<file path="src/rtl/fcvt_wb_stage.sv">
// ---------------------------------------------------------------------------
// fcvt_wb_stage
//
// Writeback skid stage for the float-to-int converter. It holds a 2-entry
// FIFO of {integer result, destination tag, fflags}. When the flags feature
// is built in, it derives the IEEE exception flags from the original float
// operand at push time. It also keeps a sticky accumulator of the flags that
// have retired through the output handshake.
//
// Build option:
//   FCVT_WB_FLAGS_EN - when defined, the stage computes, stores and
//                      accumulates flags. When undefined, out_flags and
//                      fflags_acc are tied to zero and clear_flags is
//                      ignored.
//
// Parameters:
//   BUS_WIDTH - datapath width; 64 selects double format, 32 selects single.
//   RD_WIDTH  - destination-register tag width.
//
// Ports:
//   clk         in   clock, rising edge
//   rst_n       in   synchronous active-low reset
//   in_valid    in   converter result valid
//   in_ready    out  stage can accept an entry (registered occupancy only)
//   in_src      in   original IEEE-754 operand
//   in_int      in   converted signed integer, passed through unmodified
//   in_rd       in   destination register tag
//   out_valid   out  head entry valid
//   out_ready   in   writeback accepts the head entry
//   out_int     out  head entry integer
//   out_rd      out  head entry tag
//   out_flags   out  head entry fflags {NV,DZ,OF,UF,NX}
//   clear_flags in   clear the sticky accumulator (wins over a same-cycle pop)
//   fflags_acc  out  sticky OR of retired flags
// ---------------------------------------------------------------------------
module fcvt_wb_stage #(
    parameter int BUS_WIDTH = 64,
    parameter int RD_WIDTH  = 5
) (
    input  logic                 clk,
    input  logic                 rst_n,
    input  logic                 in_valid,
    output logic                 in_ready,
    input  logic [BUS_WIDTH-1:0] in_src,
    input  logic [BUS_WIDTH-1:0] in_int,
    input  logic [RD_WIDTH-1:0]  in_rd,
    output logic                 out_valid,
    input  logic                 out_ready,
    output logic [BUS_WIDTH-1:0] out_int,
    output logic [RD_WIDTH-1:0]  out_rd,
    output logic [4:0]           out_flags,
    input  logic                 clear_flags,
    output logic [4:0]           fflags_acc
);

    logic [1:0] count_q, count_d;
    logic       wr_ptr_q;
    logic       rd_ptr_q;
    logic       push;
    logic       pop;

    logic [BUS_WIDTH-1:0] int_mem_q [2];
    logic [RD_WIDTH-1:0]  rd_mem_q  [2];

    // Ready depends only on registered occupancy, so out_ready never
    // reaches in_ready combinationally.
    assign in_ready  = (count_q < 2'd2);
    assign out_valid = (count_q != 2'd0);
    assign push      = in_valid & in_ready;
    assign pop       = out_valid & out_ready;

    always_comb begin
        count_d = count_q;
        case ({push, pop})
            2'b10:   count_d = count_q + 2'd1;
            2'b01:   count_d = count_q - 2'd1;
            default: count_d = count_q;
        endcase
    end

    always_ff @(posedge clk) begin
        if (!rst_n) begin
            count_q  <= 2'd0;
            wr_ptr_q <= 1'b0;
            rd_ptr_q <= 1'b0;
        end else begin
            count_q <= count_d;
            if (push) wr_ptr_q <= ~wr_ptr_q;
            if (pop)  rd_ptr_q <= ~rd_ptr_q;
        end
    end

    // Storage is not reset; contents are meaningless while out_valid is low.
    always_ff @(posedge clk) begin
        if (push) begin
            int_mem_q[wr_ptr_q] <= in_int;
            rd_mem_q[wr_ptr_q]  <= in_rd;
        end
    end

    assign out_int = int_mem_q[rd_ptr_q];
    assign out_rd  = rd_mem_q[rd_ptr_q];

`ifdef FCVT_WB_FLAGS_EN
    localparam int EW   = (BUS_WIDTH == 64) ? 11 : 8;
    localparam int MS   = (BUS_WIDTH == 64) ? 52 : 23;
    localparam int BIAS = (BUS_WIDTH == 64) ? 1023 : 127;

    localparam logic signed [EW+1:0] BIAS_S   = (EW+2)'(BIAS);
    localparam logic signed [EW+1:0] MS_S     = (EW+2)'(MS);
    localparam logic signed [EW+1:0] NV_LIM_S = (EW+2)'(BUS_WIDTH - 1);
    // The only in-range value with e >= BUS_WIDTH-1 is exactly -2^(BUS_WIDTH-1).
    localparam logic [EW-1:0]        MIN_EXP  = EW'(BIAS + BUS_WIDTH - 1);
    localparam logic [BUS_WIDTH-1:0] MIN_INT_F = {1'b1, MIN_EXP, {MS{1'b0}}};

    function automatic logic [4:0] calc_flags(input logic [BUS_WIDTH-1:0] src);
        logic [EW-1:0]          ex;
        logic [MS-1:0]          man;
        logic [MS-1:0]          frac_mask;
        logic signed [EW+1:0]   e;
        logic                   nv;
        logic                   nx;
        ex  = src[BUS_WIDTH-2 -: EW];
        man = src[MS-1:0];
        e   = $signed({2'b00, ex}) - BIAS_S;
        nv  = (&ex) || ((e >= NV_LIM_S) && (src != MIN_INT_F));
        // For 0 <= e < MS the low (MS-e) mantissa bits are the fraction.
        frac_mask = {MS{1'b1}} >> e[EW-1:0];
        nx  = !nv && (src[BUS_WIDTH-2:0] != '0) &&
              (e[EW+1] || ((e < MS_S) && (|(man & frac_mask))));
        return {nv, 3'b000, nx};
    endfunction

    logic [4:0] flg_mem_q [2];
    logic [4:0] acc_q;

    always_ff @(posedge clk) begin
        if (push) flg_mem_q[wr_ptr_q] <= calc_flags(in_src);
    end

    assign out_flags = flg_mem_q[rd_ptr_q];

    always_ff @(posedge clk) begin
        if (!rst_n) begin
            acc_q <= 5'b0;
        end else if (clear_flags) begin
            acc_q <= 5'b0;
        end else if (pop) begin
            acc_q <= acc_q | out_flags;
        end
    end

    assign fflags_acc = acc_q;
`else
    logic unused_flag_inputs;
    assign unused_flag_inputs = ^{in_src, clear_flags};
    assign out_flags  = 5'b0;
    assign fflags_acc = 5'b0;
`endif

endmodule

</file>
<file path="config.mk">
export PLATFORM = ihp-sg13g2
export DESIGN_NAME = fcvt_wb_stage
export DESIGN_NICKNAME = d
export VERILOG_FILES = /design/src/rtl/fcvt_wb_stage.sv
export SDC_FILE = /design/constraint.sdc
export NUM_CORES = 1
export LEC_CHECK = 0
export BUFFER_PORTS_ARGS = -buffer_cell sg13g2_buf_1
export CORE_MARGIN = 25
export CORE_UTILIZATION = 40
export CTS_BUF_LIST = sg13g2_buf_8
export DETAILED_ROUTE_END_ITERATION = 16
export PLACE_DENSITY = 0.75
export SLEW_MARGIN = 10
export SYNTH_ARGS = -nofsm -noshare
export SYNTH_HDL_FRONTEND = slang
export SYNTH_SLANG_ARGS = --single-unit
</file>
<file path="constraint.sdc">
create_clock -name clk -period 1.25 [get_ports clk]
set_input_delay 0.125 -clock clk [delete_from_list [all_inputs] [get_ports clk]]
set_output_delay 0.125 -clock clk [all_outputs]
set_load 0.02 [all_outputs]
</file>
Yosys cells after proc, flatten, opt, wreduce, memory -nomap -nowiden. Memory sizes are Yosys's and may differ from the RTL's. A register that Yosys moved wholly into a read port is not among the register bits. Cells that the tools add are included.

Register bits: 4. RAM bits: 138. Input bits: 138. Output and inout port bits: 81. Logic and storage cells: 23. Memories kept: 2.

Memories: int_mem_q (depth 2, bits a word 64, rd ports 1, clocked after memory_dff 1, wr ports 1, RTL line 62) `logic [BUS_WIDTH-1:0] int_mem_q [2];`; rd_mem_q (depth 2, bits a word 5, rd ports 1, clocked after memory_dff 1, wr ports 1, RTL line 63) `logic [RD_WIDTH-1:0] rd_mem_q [2];`.

Add/subtract/negate cells: 2. $lt $le $gt $ge: 1. Equal/unequal tests: 2. Mux-type cells: 7. Bitwise operators: 4. Reductions and logical operators: 2.

Operators by type and width (number): $mux W1 (6); $pmux W2 S2 (1); $reduce_bool A2 Y1 (2); $add A2 B1 Y2 const B (1); $and A1 B1 Y1 (2); $eq A2 B1 Y1 const B (1); $eq A2 B2 Y1 const B (1); $lt A2 B2 Y1 const B (1); $not A1 Y1 (2); $sub A2 B1 Y2 const B (1).

Depth between registers and ports, before layout. Gate-level depths: netlist of run 1.

Depth in word-level cells: 4. Depth in mapped cells: 6.

Least setup slack after synthesis of run 1. Ideal clock, no wire load.

Path kind: register -> register. Start point: register count_q[1]. End point: memory int_mem_q[0][40]. Arrival time: 0.789 ns. Data required time: 1.128 ns. Slack: 0.340 ns. Stages on the path, launching flop included: 7. Period minus slack after synthesis: 0.910 ns. Cells stage by stage: dfrbpq_1 > nand2b_2 > nor2_2 > buf_8 > buf_16 > buf_16 > mux2_1.

Word-level cells in the longest chain between the ends: 4.

RTL lines: start: declaration (RTL line 56) `logic [1:0] count_q, count_d;`; start signal: assignment (RTL line 87) `count_q <= count_d;`; $lt A2 B2 Y1 (RTL line 67) `assign in_ready = (count_q < 2'd2);`; $and A1 B1 Y1 (RTL line 69) `assign push = in_valid & in_ready;`; $mux W1 (RTL line 95) `if (push) begin`; $mux W1 (implied by the code) (RTL line 96) `int_mem_q[wr_ptr_q] <= in_int;`; end: declaration (RTL line 62).

Every way passes these cells.

==> parameters.txt, run 1 <==
Parameter                              Value

Global route
  Global-route congestion overflow total ... 0
  Global-route wire length before repair ... 32770 um
  Antenna violations before repair ... 0
  Pin count of the biggest net entering global routing ... 17
  Vias in the first global route ... 4538
  GR Util All Layers ... 6.054%

Routing
  Remaining design rule violation count ... 0
  Metal4 wire length ... 49 um
  Number of optimization iterations in the first detailed-route pass ... 4
  Drt wl/cell ... between 20 and 30 um
  Antenna violation net count after detailed routing ... 0
  Wl on Metal2 ... 12680 um
  Metal3 wire len ... 9199 um
  Via count normalized by instance count ... roughly 5.0
  Detailed-route wire length ... 21930 um
  Initial DRC count ... between 100 and 150
  Total via count after detailed routing ... 3941

Cells and area
  Most common cell after layout, fill and taps aside ... mux2_1
  Top library cells by usage in the layout, fill and taps aside ... mux2_1, tiehi, dfrbpq_1
  Cell area after layout ... 15310 um^2
  Fill cell count ... 1465
  Final core utilization ... 54.47%
  Area overhead of the layout relative to synthesis ... 33.16%
  Number of nets at the end of the flow ... roughly 920
  Fraction of layout cells with a size suffix above 1 ... 13.87%
  Antenna diode count ... 0

Critical path
  R2r setup slk ... 130 ps
  Number of buffers and inverters on the critical path ... 3
  Critical path class ... flip-flop to primary output
  Type of element capturing the critical path ... primary output
  Critical path peak fanout ... 8
  Type of element launching the critical path ... flip-flop
  Critical path's top delay family ... buffers and inverters
  Crit path largest cell delay ... 220 ps
  Critical-path top delay cell ... dfrbpq_2
  List of cells traversed by the critical path ... buf_8 > buf_4 > mux2_1 > buf_2
  Critical Path AT ... 1060 ps
  Data required time at the worst endpoint ... 1120 ps

Status
  Failing checks ... fanout limit
  Result of the run ... finished with violations

Timing
  Peak clock frequency supported by timing ... 843.0 MHz
  Worst-Margin Slew ... between 200 and 300 ps
  Final hold violation count ... 0
  Final Cycle Share ... a little over nine tenths
  Worst-case setup margin in the final layout ... 63.78 ps
  RSZ-0062 raised after global routing ... true
  Final sum of negative setup slack ... 0 ps
  Headroom to the max-slew limit ... about nine tenths
  Setup violation total in the final timing report ... 0
  Final clock skew ... around 6.9 ps
  Max-slew violation count ... 0
  Shortest clock period the worst path allows after layout ... 1186 ps
  Max-fanout violation count ... 1

Floorplan
  Die Wd ... between 200 and 250 um
  N_taps ... 0
  Area enclosed by the die boundary ... 48190 um^2
  Number of top-level pins ... approximately 220
  Core region area ... 28100 um^2
  Num rows ... 44
  Die outline height ... about 220 um
  Effective utilization at floorplan ... 40.91%

Clocking
  CTS H-Tree Depth ... 5
  Buffers inserted during post-CTS setup optimization ... 0
  Largest buffer count on any clock path ... 3
  TritonCTS Sinks ... 143
  Num CTS Buffers ... just under 50
  Clock slew at reported path FFs ... 30 ps
  Clock tree from TritonCTS ... done
  Later-pin clock latency in the skew report ... 310 ps
  Buffer type at the clock tree root ... buf_8

Placement
  Estimated wirelength of the detail-placed design ... between 15000 and 20000 um
  Buffers added on ports ... 143
  GPL Wtd Cong ... ~0.53
  Placement Setup Slack ... 118.6 ps
  Placed standard-cell area ... ~14000 um^2

Synth
  Mapped Avg Cell Area ... around 28 um^2
  Sequential area share after synthesis ... 60.94%
  Count of distinct cell types in the synthesized netlist ... 22
  FF+latch count, synth ... 143
  Gate count of the mapped netlist ... 406
  Yosys warning count ... 1
  Synthesized area ... 11500 um^2

Pwr
  Total design power ... 14.52 mW
  Power per unit of standard cell area ... 948.4 nW/um^2
  Worst supply voltage drop on vdd ... around 22000 uV
  Static leakage ... 918.1 nW

Job
  Max-Cap Viols ... 0

Hold path
  Type of the worst min-delay path ... input pin to flip-flop
[logic make-up (layout without fill, tap and decap cells)]
kind of cell	count (synthesis)	in the layout	synth area share, %
buffers and inverters	36	272	4.656
XOR/XNOR	2	2	0.2525
flip-flops	143	143	60.94
multiplexers	208	208	32.83
other	2	153	0.1263
AO/OA/AOI/OAI	4	4	0.3311
AND/OR/NAND/NOR	11	11	0.8681
[final timing paths]
path | from | end | cells after the start
max | flip-flop | out_int[12] | 4
min | in_int[47] | int_mem_q[0][47] | 2
max reg2reg | count_q[1] | int_mem_q[0][41] | 4
min reg2reg | int_mem_q[0][50] | int_mem_q[0][50] | 1
[final cells by class]
type / count / area (um^2) / area share (%)
clock buffers: 49 / 1156 / 7.550
clock inverters: 15 / 81.65 / 0.5334
inverters: 2 / 12.70 / 0.08297
multi-input cells: 225 / 3941 / 25.74
flip-flops and latches: 143 / 7007 / 45.77
tie cells: 153 / 1110 / 7.254
repair buffers: 206 / 1999 / 13.06
[per-stage QoR]
stage | hold WS (ps) | std cells
5_1_grt | 1.191 | 793
2_1_floorplan | 252.5 | 557
4_1_cts | 0.8236 | 771
3_3_place_gp | 307.8 | 705
3_5_place_dp | 309.5 | 705
6_report | 24.67 | 793
[synth_stat cells]
master	n	area [um^2]
mux2_1	208	3774
xor2_1	2	29.03
nand2b_1	1	9.072
dfrbpq_1	143	7005
nor2b_1	2	18.14
buf_1	10	72.58
buf_4	8	116.1
buf_16	2	90.72
inv_2	1	7.258
buf_8	8	188.7
nor2_1	4	29.03
a21oi_1	1	9.072
nand3_1	1	9.072
o21ai_1	2	18.14
tiehi	1	7.258
nand2b_2	1	14.52
inv_1	1	5.443
nor2_2	1	10.89
buf_2	6	54.43
tielo	1	7.258
a22oi_1	1	10.85
or2_1	1	9.072
[state kept, by name (all words and copies together), names as in the netlist, named ones only]
| signal | count |
|---|---|
| rd_mem_q | 10 |
| count_q | 2 |
| int_mem_q | 128 |
| rd_ptr_q | 1 |
| wr_ptr_q | 1 |
[what timing repair did]
action | 4_1_cts | 5_1_grt
endpoints found under the hold margin | 3 | 32
endpoints found under the setup margin | 61 | 37
hold buffers | 2 | 22
gates resized for setup | 20 | 31
[metal layers]
metal / up-vias / share of wire [%] / track usage [%]
Metal1: 2160 / - / -
Metal2: 1769 / 58 / 15.72
Metal3: 12 / 42 / 9.186
Metal4: 0 / 0.22 / 0.01825
Metal5: - / 0 / 0
[power by group]
| group | total (mW) | internal [mW] | switching [mW] |
|---|---|---|---|
| sequential | 7.95 | 7.57 | 0.374 |
| combinational | 2.20 | 1.25 | 0.954 |
| clock | 4.37 | 2.90 | 1.47 |
| total | 14.5 | 11.7 | 2.80 |
No activity file was read; power rests on OpenSTA's default activity.
==> run 2: changes to the inputs <==
--- a/config.mk
+++ b/config.mk
@@ -10,6 +10,7 @@
 export CORE_UTILIZATION = 40
 export CTS_BUF_LIST = sg13g2_buf_8
 export DETAILED_ROUTE_END_ITERATION = 16
+export GPL_TIMING_DRIVEN = 0
 export PLACE_DENSITY = 0.75
 export SLEW_MARGIN = 10
 export SYNTH_ARGS = -nofsm -noshare
==> run 2 against run 1 <==
The run still ends with fanout limit unresolved. Cell area grew 1.7%. Non-clock buffer count is 2 lower. Clock skew is 1.6 ps lower. Sequential power barely moved. Critical path type unchanged. Routed wire length grew 4.5%.
==> parameters.txt, run 2 (synthesized netlist as in run 1, its figures left out) <==
Parameter                              Value

Cells and area
  Cell area after layout ... 15570 um^2 (+1.7%)
  Area overhead of the layout relative to synthesis ... 35.43%
  Number of flip-flops under the largest register name ... 128 (unchanged)
  Register with the highest flop count ... int_mem_q
  Top library cells by usage in the layout, fill and taps aside ... mux2_1, tiehi, dfrbpq_1
  Biggest regs ... int_mem_q x128, rd_mem_q x10, count_q x2
  Antenna diode count ... 0 (unchanged)
  Fill cell count ... 1465 (unchanged)
  Most common cell after layout, fill and taps aside ... mux2_1
  Number of nets at the end of the flow ... 916 (-0.22%)
  Fraction of layout cells with a size suffix above 1 ... 18.71% (+4.8 points)

Pwr
  Static leakage ... 906.7 nW (-1.2%)
  Worst supply voltage drop on vdd ... 8684 uV (-60%)
  Total design power ... 14.74 mW (+1.5%)
  Power per unit of standard cell area ... 946.5 nW/um^2 (-0.21%)

Job
  Max-Cap Viols ... 0 (unchanged)

Placement
  Placed standard-cell area ... 13780 um^2 (+2.0%)
  Buffers added on ports ... 143 (unchanged)
  Estimated wirelength of the detail-placed design ... 17920 um (+5.9%)
  GPL Wtd Cong ... 0.5429 (+1.9%)

Critical path
  Critical Path AT ... 1120 ps (+60 ps)
  Data required time at the worst endpoint ... 1120 ps (about the same)
  Crit path largest cell delay ... 180 ps (-40 ps)
  Most frequent cell on the critical path ... buf_16
  Type of element launching the critical path ... flip-flop
  List of cells traversed by the critical path ... buf_8 > buf_16 > buf_16 > buf_16 > buf_16 > mux2_1 > buf_8
  Number of buffers and inverters on the critical path ... 6 (+3)
  Depth of the worst register-to-register path ... 6 (+2)
  Critical path's top delay family ... buffers and inverters
  Number of cells on the critical path ... 7 (+3)
  Critical path class ... flip-flop to primary output
  Critical-path top delay cell ... dfrbpq_2
  Critical path peak fanout ... 8 (unchanged)
  Type of element capturing the critical path ... primary output

Timing
  Headroom to the max-slew limit ... 89.31% (-0.63 points)
  Setup violation total in the final timing report ... 0 (unchanged)
  RSZ-0062 raised after global routing ... true
  Final clock skew ... 5.356 ps (-1.558 ps)
  Worst-Margin Slew ... 268.1 ps (+15.69 ps)
  Shortest clock period the worst path allows after layout ... 1244 ps (+58.17 ps)
  Peak clock frequency supported by timing ... 803.6 MHz (-4.7%)
  Max-fanout violation count ... 1 (unchanged)
  Final hold violation count ... 0 (unchanged)
  Max-slew violation count ... 0 (unchanged)
  Final Cycle Share ... 99.55% (+4.7 points)

Clocking
  Clock slew at reported path FFs ... 30 ps (about the same)
  Clock tree from TritonCTS ... done
  Largest buffer count on any clock path ... 3 (unchanged)
  Num CTS Buffers ... 49 (unchanged)
  Buffer type at the clock tree root ... buf_8
  CTS H-Tree Depth ... 5 (unchanged)
  TritonCTS Sinks ... 143 (unchanged)
  Later-pin clock latency in the skew report ... 300 ps (about the same)

Routing
  Antenna violation net count after detailed routing ... 0 (unchanged)
  Total via count after detailed routing ... 3994 (+1.3%)
  Number of optimization iterations in the first detailed-route pass ... 4 (unchanged)
  Drt wl/cell ... 28.96 um (+4.7%)
  Detailed-route wire length ... 22910 um (+4.5%)
  Via count normalized by instance count ... 5.049 (+1.6%)
  Remaining design rule violation count ... 0 (unchanged)
  Initial DRC count ... 133 (+17%)

Global route
  Pin count of the biggest net entering global routing ... 17 (unchanged)
  GR Util All Layers ... 6.401% (+0.35 points)
  Antenna violations before repair ... 0 (unchanged)
  Global-route wire length before repair ... 34390 um (+4.9%)
  Global-route congestion overflow total ... 0 (unchanged)
  Vias in the first global route ... 4643 (+2.3%)

Hold path
  Hold path cells ... 2 (unchanged)
  Type of the worst min-delay path ... input pin to flip-flop

Floorplan
  Die outline height ... 219.5 um (unchanged)
  N_taps ... 0 (unchanged)
  Area enclosed by the die boundary ... 48190 um^2 (unchanged)
  Effective utilization at floorplan ... 40.91% (unchanged)
  Number of top-level pins ... 219 (unchanged)
  Die Wd ... 219.5 um (unchanged)
  Core region area ... 28100 um^2 (unchanged)
  Num rows ... 44 (unchanged)

Status
  Result of the run ... finished with violations
  Failing checks ... fanout limit
==> run 2: changes by cell type in the layout (fill, tap and decap cells not counted), sizes merged <==
cell	before	now
dlygate4sd3	24	3
buf	231	250
==> run 2: report_power, final <==
part           internal, mW  switching, mW
Clock                  2.90           1.49
Combinational          1.39           1.00
Sequential             7.57          0.374
Total                  11.9           2.87
==> run 2: what timing repair did <==
action	CTS	global route
setup buffers	3	0
hold endpoints to repair	0	4
setup endpoints to repair	83	75
hold buffers	0	3
gates resized for setup	53	51
==> run 2: path summary, 6_finish.rpt <==
| path | startpoint | endpoint | slack, ps |
|---|---|---|---|
| worst max-delay path | flip-flop | out_int[52] | 6 |
| worst min-delay path | in_int[16] | int_mem_q[0][16] | 30 |
| worst max register to register | count_q[1] | int_mem_q[0][62] | 80 |
| worst min register to register | int_mem_q[0][8] | int_mem_q[0][8] | 310 |
==> run 2: layer usage <==
metal | vias to the layer above | GRT usage (%) | wire, um
Metal4 | 0 | 0 | 98
Metal1 | 2168 | - | -
Metal3 | 18 | 9.991 | 9810
Metal5 | - | 0 | 0
Metal2 | 1808 | 16.28 | 13000
==> run 2: metrics by stage <==
stage | setup slack (ps) | hold slack [ps] | TNS (ps) | std cells | util [%]
CTS | -29.87 | 5.079 | -193.6 | 788 | 54.70
floorplan | 339.6 | 252.5 | 0 | 557 | -
finish | 5.611 | 28.77 | 0 | 791 | 55.40
detailed placement | -400.8 | 309.2 | -8158 | 721 | 49.04
global placement | 164.7 | 307.6 | 0 | 700 | 48.50
global route | -76.00 | -0.001860 | -827.7 | 791 | 55.40
==> run 2: layout make-up <==
type	instances	area [um^2]	area share, %
Buffer	34	607.8	3.904
Clock buffer	49	1156	7.423
Clock inverter	15	81.65	0.5244
Inverter	2	12.70	0.08158
Multi-Input combinational cell	225	3941	25.31
Sequential cell	143	7009	45.02
Tie cell	153	1110	7.132
Timing Repair Buffer	170	1651	10.60
